$ cat src/rtl/led_pattern_gen.sv
// LED pattern generator: blink, chase, bounce and binary count patterns stepped by a prescaler.
// Optional output dimming through a free-running PWM counter when LED_PWM_DIM_EN is defined.
module led_pattern_gen #(
    parameter int WIDTH    = 16,
    parameter int DIV      = 150000000,
    parameter int PWM_BITS = 4
) (
    input  logic                clk,
    input  logic                reset,
    input  logic                en,
    input  logic [1:0]          mode,
    input  logic                load,
    input  logic [PWM_BITS-1:0] duty,
    output logic [WIDTH-1:0]    led,
    output logic                tick
);

    localparam int PW = $clog2(DIV);
    localparam logic [PW-1:0] RELOAD = PW'(DIV - 1);

    typedef enum logic [1:0] {
        MODE_BLINK  = 2'b00,
        MODE_CHASE  = 2'b01,
        MODE_BOUNCE = 2'b10,
        MODE_COUNT  = 2'b11
    } mode_t;

    typedef enum logic {
        DIR_LEFT  = 1'b0,
        DIR_RIGHT = 1'b1
    } dir_t;

    logic [PW-1:0]    presc_q, presc_n;
    logic [WIDTH-1:0] pattern_q, pattern_n;
    dir_t             dir_q, dir_n;
    mode_t            mode_q, mode_n;
    logic             tick_n;
    logic             reinit;

    function automatic logic [WIDTH-1:0] init_pattern(input mode_t m);
        logic [WIDTH-1:0] p;
        p = '0;
        if (m == MODE_CHASE || m == MODE_BOUNCE)
            p = WIDTH'(1);
        return p;
    endfunction

    always_ff @(posedge clk or posedge reset) begin
        if (reset) begin
            presc_q   <= RELOAD;
            pattern_q <= '0;
            dir_q     <= DIR_LEFT;
            mode_q    <= MODE_BLINK;
            tick      <= 1'b0;
        end else begin
            presc_q   <= presc_n;
            pattern_q <= pattern_n;
            dir_q     <= dir_n;
            mode_q    <= mode_n;
            tick      <= tick_n;
        end
    end

    // A mode change or load restarts the pattern regardless of en and wins over a due step.
    assign reinit = load || (mode != mode_q);

    always_comb begin
        presc_n   = presc_q;
        pattern_n = pattern_q;
        dir_n     = dir_q;
        mode_n    = mode_q;
        tick_n    = 1'b0;
        if (reinit) begin
            presc_n   = RELOAD;
            pattern_n = init_pattern(mode_t'(mode));
            dir_n     = DIR_LEFT;
            mode_n    = mode_t'(mode);
        end else if (en) begin
            if (presc_q == '0) begin
                presc_n = RELOAD;
                tick_n  = 1'b1;
                case (mode_q)
                    MODE_BLINK: pattern_n = ~pattern_q;
                    MODE_CHASE: pattern_n = {pattern_q[WIDTH-2:0], pattern_q[WIDTH-1]};
                    MODE_BOUNCE: begin
                        // Ends reverse and move one position inward in the same step.
                        if (dir_q == DIR_LEFT) begin
                            if (pattern_q[WIDTH-1]) begin
                                dir_n     = DIR_RIGHT;
                                pattern_n = pattern_q >> 1;
                            end else begin
                                pattern_n = pattern_q << 1;
                            end
                        end else begin
                            if (pattern_q[0]) begin
                                dir_n     = DIR_LEFT;
                                pattern_n = pattern_q << 1;
                            end else begin
                                pattern_n = pattern_q >> 1;
                            end
                        end
                    end
                    default: pattern_n = pattern_q + WIDTH'(1);
                endcase
            end else begin
                presc_n = presc_q - PW'(1);
            end
        end
    end

`ifdef LED_PWM_DIM_EN
    logic [PWM_BITS-1:0] pwm_cnt;
    logic                pwm_on;

    always_ff @(posedge clk or posedge reset) begin
        if (reset)
            pwm_cnt <= '0;
        else
            pwm_cnt <= pwm_cnt + PWM_BITS'(1);
    end

    // All-ones duty must be fully on, which the plain compare cannot reach.
    assign pwm_on = (duty == '1) || (pwm_cnt < duty);
    assign led    = pattern_q & {WIDTH{pwm_on}};
`else
    logic unused_duty;
    assign unused_duty = ^duty;
    assign led         = pattern_q;
`endif

endmodule

$ cat config.mk
export PLATFORM = ihp-sg13g2
export DESIGN_NAME = led_pattern_gen
export DESIGN_NICKNAME = d
export VERILOG_FILES = /design/src/rtl/led_pattern_gen.sv
export SDC_FILE = /design/constraint.sdc
export NUM_CORES = 1
export LEC_CHECK = 0
export CORE_AREA = 24 24 133 136
export DETAILED_ROUTE_END_ITERATION = 8
export DIE_AREA = 0 0 157 160
export DONT_BUFFER_PORTS = 1
export GPL_TIMING_DRIVEN = 0
export PLACE_DENSITY = 0.69
export SETUP_SLACK_MARGIN = 0.02
export SLEW_MARGIN = 20
export SYNTH_ARGS = -nofsm -noshare
export SYNTH_HDL_FRONTEND = slang
export SYNTH_SLANG_ARGS = --single-unit
export TNS_END_PERCENT = 10
$ cat constraint.sdc
create_clock -name clk -period 1.4 [get_ports clk]
set_input_delay 0.21 -clock clk [delete_from_list [all_inputs] [get_ports clk]]
set_output_delay 0.21 -clock clk [all_outputs]
set_load 0.02 [all_outputs]
Word-level counts from Yosys, hierarchy flattened
Index checks and enable logic that the tools add are counted.
{"block": "op_classes", "n_addsub": 2, "eq_ne": 5, "mux": 21, "bitwise_logic": 1, "n_reduce_logical": 9}
{"cell": "$mux W16", "n": 6}
{"cell": "$mux W28", "n": 3}
{"cell": "$pmux W16 S3", "n": 1}
{"cell": "$logic_not A28 Y1", "n": 1}
{"cell": "$sub A28 B1 Y28 const B", "n": 1}
{"cell": "$add A16 B1 Y16 const B", "n": 1}
{"cell": "$not A16 Y16", "n": 1}
{"cell": "$mux W1", "n": 11}
{"cell": "$reduce_bool A2 Y1", "n": 3}
{"cell": "$eq A2 B1 Y1 const B", "n": 2}
{"cell": "$eq A2 B2 Y1 const B", "n": 2}
{"cell": "$reduce_and A3 Y1", "n": 1}
{"cell": "$logic_not A2 Y1", "n": 1}
{"cell": "$logic_or A1 B1 Y1", "n": 2}
{"cell": "$ne A2 B2 Y1", "n": 1}
{"cell": "$reduce_and A2 Y1", "n": 1}
{"block": "word_totals", "regBits": 48, "input_bits": 10, "elab_cells": 43}

Depth between registers and ports, before layout
Gate-level depths: netlist (run 1).
{"block": "depth", "word_depth": 6, "mapped_depth": 8, "ltp_nobuf": 6}

Least setup slack after synthesis (run 1)
Ideal clock, no wire load.
{"block": "synth_path", "path_kind": "register -> register", "startpoint": "register pattern_q[3], in the netlist led[3]", "endpoint": "register pattern_q[14], in the netlist led[14]", "setup_time_ns": 0.123, "arrival_time_ns": 1.135, "slack_ns": 0.142, "stages_incl_launch_ff": 8, "n_path_buf": 1, "cell_sequence": "dfrbpq_1 nand4_1 buf_2 nor3_1 nand3_1 o21ai_1 nand2_1 a21oi_1"}
{"block": "synth_between", "elab_chain_len": 5}
{"item": "start: declaration", "line": "34", "source": "logic [WIDTH-1:0] pattern_q, pattern_n;"}
{"item": "start signal: assignment", "line": "57", "source": "pattern_q <= pattern_n;"}
{"item": "$add A16 B1 Y16", "line": "103", "source": "default: pattern_n = pattern_q + WIDTH'(1);"}
{"item": "$pmux W16 S3", "line": "82", "source": "case (mode_q)"}
{"item": "$mux W16", "line": "79", "source": "if (presc_q == '0) begin"}
{"item": "$mux W16", "line": "78", "source": "end else if (en) begin"}
{"item": "$mux W16", "line": "73", "source": "if (reinit) begin"}
No other way between the ends. The select of a mux whose other input is x is not followed.
A chain may end at the register's enable or synchronous reset.

Worst setup path in the final report (run 1)
{"block": "layout_path", "startpoint": "register presc_q[5]", "endpoint": "register presc_q[23]"}
{"block": "layout_between", "elab_chain_len": 4}
{"item": "start: declaration", "line": "33", "source": "logic [PW-1:0] presc_q, presc_n;"}
{"item": "start signal: assignment", "line": "56", "source": "presc_q <= presc_n;"}
{"item": "$sub A28 B1 Y28 / $logic_not A28 Y1 (equally long branches)", "line": "106, 79"}
{"item": "$mux W28 *", "line": "79"}
{"item": "$mux W28 *", "line": "78"}
{"item": "$mux W28 *", "line": "73"}
Mark *: on every way between the ends. The rest lies on a longest branch, timed or not. The select of a mux whose other input is x is not followed.

==> impl_metrics.toml, run 1 <==
[status]
status = "finished clean"

[timing]
drv_fanout = 0
finalHoldViolCount = 0
relSlewSlack_pct = 89.01
rsz0062_at_grt = "yes"
post-route-min-period_ns = 1.373
fin_setup_tns_ns = 0
fin_hold_ws_ns = 0.05234
finalSetupViolCount = 0
period_share_pct = 98.08
skew_ns = 0.009673
fmax_ghz = 0.7283
slew_viol_final = 0
tightestPinTransition_ns = 0.2756

[worst_setup_path]
path_cells = "nand4_1 > buf_2 > buf_1 > buf_1 > nor3_2 > buf_8 > nand4_1 > xor2_1 > nor2_1"
crit_path_max_incr_delay_ns = 0.20
worst-path-max-fanout = 8
endpoint_kind = "flip-flop"
path_delay_family = "simple AND/OR/NAND/NOR gates"
reg2regPathDepth = 9
crit_type = "flip-flop to flip-flop"
rr_endpoint = "presc_q[23]$_DFFE_PP1P_"
required_ns = 1.51
r2r_slack_ns = 0.03
cp_num_buf_inv = 4
crit_path_start_kind = "flip-flop"
cpMaxStageDelayCell = "dfrbpq_2"
critPathArrivalTime_ns = 1.48
timing.rr.start = "presc_q[5]$_DFFE_PP1P_"

[synth]
synth_cell_types = 35
synth_ff_type = "dfrbpq_1"
yosysSeqAreaShare_pct = 40.68
syn-num-nets = 403
syn_inst = 393
yosys_warnings = 1
syn_area_per_cell_um2 = 14.71
syn_area_um2 = 5781
ys_ff_latch = 48

[power]
p_leak_nw = 336.6
power_density_nw_per_um2 = 388.2
peakVddDrop_v = 0.006402
total_power_mw = 2.582

[grt]
antenna_found_initial = 0
grt_use_total_pct = 6.851
overflow = 0
grt_pass1_vias = 3013
grt_max_degree = 10
grt_pass1_wl_um = 19830

[placed_design]
gp_congestion = 0.4743
io_buffers = 0
dp_hpwl_um = 8990

[floorplanning]
ioPinCount = 27
initial_core_util_pct = 50.13
die_h_um = 160
die_area_um2 = 25120
rows = 28
coreArea_um2 = 11530
tapCellCount = 0
fp.dieW_um = 157

[clocking]
cts_buffers = 9
clkTransAtPathRegs_ns = 0.05
clock_sinks = 48
cts_max_level = 3
insertion_delay_ns = 0.24
cts_root_buffer = "buf_4"
hold_buffers = 0
clk_path_buf_depth = 2
cts_tree = "done"

[routing]
via_count = 3088
dr_wl_metal3_um = 5666
vias_per_cell = 6.670
wl_per_cell_um = 27.45
ant_nets = 0
drt_first_pass_iters = 4
post-route-drc-count = 0
drt-total-wl_um = 12710
wl_metal4_um = 714
drt_iter0_drc = 180
drt-metal2-wl_um = 6287
routed.top_layer = "Metal5"

[layout]
diodes = 0
final_util_pct = 57.66
syn_to_final_growth_pct = 15.03
drive_above_1_share_pct = 19.01
n_fill_cell = 626
nets = 475
final_common_cell = "buf_1"
layout_common_cells = "buf_1, nor2_1, a21oi_1, o21ai_1, nand2_1"

[worst_hold_path]
min_from = "mode[0]"
hold_path_class = "primary input to flip-flop"
whs_path_depth = 1
hold_end = "mode_q[0]$_DFFE_PP0P_"

[job]
maxCapViolations = 0
[area by class of cell]
type                       count  area [um^2]  share of cell area [%]
inverter                      12        65.32                  0.9823
sequential                    48         2386                   35.88
clock buffer                   9        130.6                   1.965
multi-input combinational    307         3184                   47.89
timing repair buffer          61        624.2                   9.386
buffer                        26        259.5                   3.902
[logic make-up (layout without fill, tap and decap cells)]
family | after synthesis | in the layout | share of synthesized area [%]
xor+xnor | 27 | 27 | 6.780
buf+inv | 38 | 108 | 5.179
simple gates | 177 | 177 | 27.78
mux | 10 | 10 | 3.829
flops | 48 | 48 | 40.68
compound gates | 93 | 93 | 15.75
[sequential cells by signal, indices dropped and copies added (netlist names)]
| register | flops |
|---|---|
| presc_q | 28 |
| mode_q | 2 |
| dir_q | 1 |
| led | 16 |
| tick | 1 |
[where the power goes]
| part | internal (mW) | total [mW] | switching, mW |
|---|---|---|---|
| clock | 0.237 | 0.544 | 0.307 |
| sequential | 1.86 | 1.86 | 0.00853 |
| combinational | 0.0649 | 0.173 | 0.108 |
| total | 2.16 | 2.58 | 0.423 |
[metal layers]
metal	track usage, %	vias to the layer above
Metal4	0.2481	5
Metal2	16.57	1430
Metal5	0	-
Metal1	-	1547
Metal3	11.12	106
[worst max-delay path by stage]
stage	startpoint	end	slack, ns	depth (start not counted)
final	presc_q[5]$_DFFE_PP1P_	presc_q[23]$_DFFE_PP1P_	0.03	9
after global routing	presc_q[5]$_DFFE_PP1P_	presc_q[23]$_DFFE_PP1P_	-0.09	9
after CTS	presc_q[10]$_DFFE_PP0P_	presc_q[27]$_DFFE_PP1P_	0.01	7
after detailed placement	led[15]$_DFFE_PP0P_	led[7]$_DFFE_PP0P_	-0.29	10
after global placement	reset	led[10]$_DFFE_PP0P_	-0.18	1
after floorplan	reset	dir_q$_DFFE_PP0P_	0.14	1
[cells in the mapped netlist, drive strengths merged (3+ instances only)]
| library cell | count | area, um^2 |
|---|---|---|
| nor2 | 50 | 373.8 |
| dfrbpq | 48 | 2351 |
| a21oi | 38 | 350.2 |
| o21ai | 36 | 326.6 |
| nand2 | 31 | 225.0 |
| buf | 26 | 234.1 |
| nand3 | 18 | 163.3 |
| nand2b | 16 | 150.6 |
| xnor2 | 14 | 203.2 |
| xor2 | 13 | 188.7 |
| inv | 12 | 65.32 |
| nor2b | 11 | 99.79 |
| a22oi | 9 | 97.64 |
| and2 | 9 | 81.65 |
| nor3 | 9 | 88.91 |
| mux2 | 8 | 145.2 |
| nand4 | 8 | 87.09 |
| nor4 | 7 | 108.9 |
| a21o | 5 | 63.50 |
| a221oi | 5 | 72.58 |
| or2 | 4 | 38.10 |
| or4 | 4 | 58.06 |
| and3 | 3 | 38.10 |
| or3 | 3 | 38.10 |
[per-stage QoR]
| step | std cells | worst slack [ns] | cell area, um^2 |
|---|---|---|---|
| after detailed placement | 425 | -0.2876 | 6013 |
| final | 463 | 0.02692 | 6650 |
| after global placement | 393 | -0.1758 | 5781 |
| after floorplan | 393 | 0.1417 | 5781 |
| after global routing | 463 | -0.09021 | 6650 |
| after CTS | 444 | 0.01160 | 6327 |
[repair_timing]
| action | in CTS | in global routing |
|---|---|---|
| endpoints found under the setup margin | 45 | 46 |
| setup buffers | 10 | 19 |
| resized for setup | 39 | 40 |
| pin swaps | 10 | 30 |
Power figures use the tool's default switching activity.
==> run 2, diff against run 1 <==
clock period = 1.5 ns   (was 1.4 ns; I/O delays follow)
==> run 2 against run 1 <==
Compared with the run above:
- clock power is 5.5% lower
- global-route usage shrank 0.15 points
- sequential power is 6% lower
- flip-flop and latch count stayed put
- total power decreased by 6.9%
- clock skew about the same
- count of clock-buffer cells in the layout stayed put
- utilization fell by 2.0 points
- non-clock buffer count shrank 10
- first-iteration DRC count down 2.8%
- cell area is 3.5% lower
- critical path type unchanged
- largest cell class unchanged
==> impl_metrics.toml, run 2 (synthesis gave the netlist of run 1 again) <==
[status]
status = "finished clean"

[layout]
drive_above_1_share_pct = 15.23
nets = 465
layout_common_cells = "buf_1, nor2_1, a21oi_1, o21ai_1, dfrbpq_1"
stdcell_area_um2 = 6416
final_util_pct = 55.63
top_register = "presc_q"
n_fill_cell = 640
finalNonFillerCells = 453
largest_reg_flops = 28
final_common_cell = "buf_1"
diodes = 0
syn_to_final_growth_pct = 10.99

[job]
maxCapViolations = 0

[worst_setup_path]
crit_type = "flip-flop to flip-flop"
rr_endpoint = "led[15]$_DFFE_PP0P_"
endpoint_kind = "flip-flop"
r2r_slack_ns = 0.05
cp-endpoint = "led[15]$_DFFE_PP0P_"
timing.rr.start = "led[8]$_DFFE_PP0P_"
reg2regPathDepth = 7
critPathArrivalTime_ns = 1.56
required_ns = 1.61
crit_path_start_kind = "flip-flop"
crit_start = "led[8]$_DFFE_PP0P_"
worst-path-max-fanout = 8

[timing]
relSlewSlack_pct = 89.11
rsz0062_at_grt = "yes"
fmax_ghz = 0.6911
period_share_pct = 96.46
finalSetupViolCount = 0
drv_fanout = 0
post-route-min-period_ns = 1.447
finalHoldViolCount = 0
slew_viol_final = 0
skew_ns = 0.009265
tightestPinTransition_ns = 0.2730

[placed_design]
io_buffers = 0
dp_hpwl_um = 8990
placed_cells = 425
place_area_um2 = 6013
gp_congestion = 0.4743

[grt]
overflow = 0
grt_max_degree = 10
grt_use_total_pct = 6.705
antenna_found_initial = 0
grt_pass1_wl_um = 19370
grt_pass1_vias = 2962

[routing]
drt_first_pass_iters = 4
wl_per_cell_um = 27.44
drt_iter0_drc = 175
post-route-drc-count = 0
ant_nets = 0
drt-total-wl_um = 12430
vias_per_cell = 6.737
via_count = 3052

[power]
p_leak_nw = 346.3
power_density_nw_per_um2 = 374.7
peakVddDrop_v = 0.006826

[floorplanning]
tapCellCount = 0
initial_core_util_pct = 50.13
fp.dieW_um = 157
coreArea_um2 = 11530
ioPinCount = 27
rows = 28
die_area_um2 = 25120
die_h_um = 160

[clocking]
clk_path_buf_depth = 2
cts_buffers = 9
clock_sinks = 48
cts_root_buffer = "buf_4"
insertion_delay_ns = 0.24
cts_tree = "done"
hold_buffers = 0
cts_max_level = 3
clkTransAtPathRegs_ns = 0.05

[worst_hold_path]
hold_path_class = "primary input to flip-flop"
==> run 2: changes by cell type in the layout (fill, tap and decap cells not counted), sizes merged <==
cell  previous run  this run
buf             96        86
==> run 2: per-layer routing <==
metal   GRT usage (%)  wire, um  up-vias
Metal1              -         -     1526
Metal2          16.13      6138     1412
Metal3          10.90      5602      112
Metal4         0.3013       674        2
Metal5              0        17        -
==> run 2: worst min path at each step <==
stage | startpoint | to | cells past startpoint
3_3_place_gp | mode[0] | mode_q[0]$_DFFE_PP0P_ | 1
5_1_grt | mode[0] | mode_q[0]$_DFFE_PP0P_ | 1
3_5_place_dp | mode[0] | mode_q[0]$_DFFE_PP0P_ | 1
2_1_floorplan | presc_q[14]$_DFFE_PP1P_ | presc_q[14]$_DFFE_PP1P_ | 2
6_report | mode[0] | mode_q[0]$_DFFE_PP0P_ | 1
4_1_cts | mode[0] | mode_q[0]$_DFFE_PP0P_ | 1
==> run 2: stage by stage <==
stage / worst slack (ns) / hold slack, ns / TNS, ns / power, mW
6_report: 0.05311 / 0.06718 / 0 / 2.404
4_1_cts: -0.01440 / 0.05324 / -0.01440 / 2.409
3_3_place_gp: -0.09079 / 0.3117 / -3.642 / 1.890
3_5_place_dp: -0.1876 / 0.3126 / -3.394 / 1.906
5_1_grt: -0.01861 / 0.03663 / -0.01861 / 2.477
2_1_floorplan: 0.2282 / 0.2987 / 0 / 1.857
==> run 2: area by class of cell <==
cell class	count	area (um^2)	area share, %
inverters	12	65.32	1.018
clock buffers	9	130.6	2.036
flip-flops and latches	48	2379	37.08
repair buffers	51	442.7	6.900
multi-input cells	307	3163	49.29
plain buffers	26	235.9	3.676
==> run 2: power by group <==
part | internal (mW) | switching [mW]
Sequential | 1.73 | 0.00805
Clock | 0.221 | 0.292
Combinational | 0.0524 | 0.0979
Total | 2.01 | 0.398
==> run 2: critical path, stage by stage (launching register included) <==
cell and delay, ns:
dfrbpq_1 0.26, buf_1 0.19, and4_1 0.23, and3_2 0.19, nand4_1 0.15, o21ai_1 0.14
nand2_1 0.07, a21oi_1 0.08
==> run 2: repair_timing <==
action | CTS | global route
endpoints found under the hold margin | 0 | 0
endpoints found under the setup margin | 41 | 37
gates resized for setup | 13 | 33
setup buffers | 5 | 14
pin swaps | 4 | 13
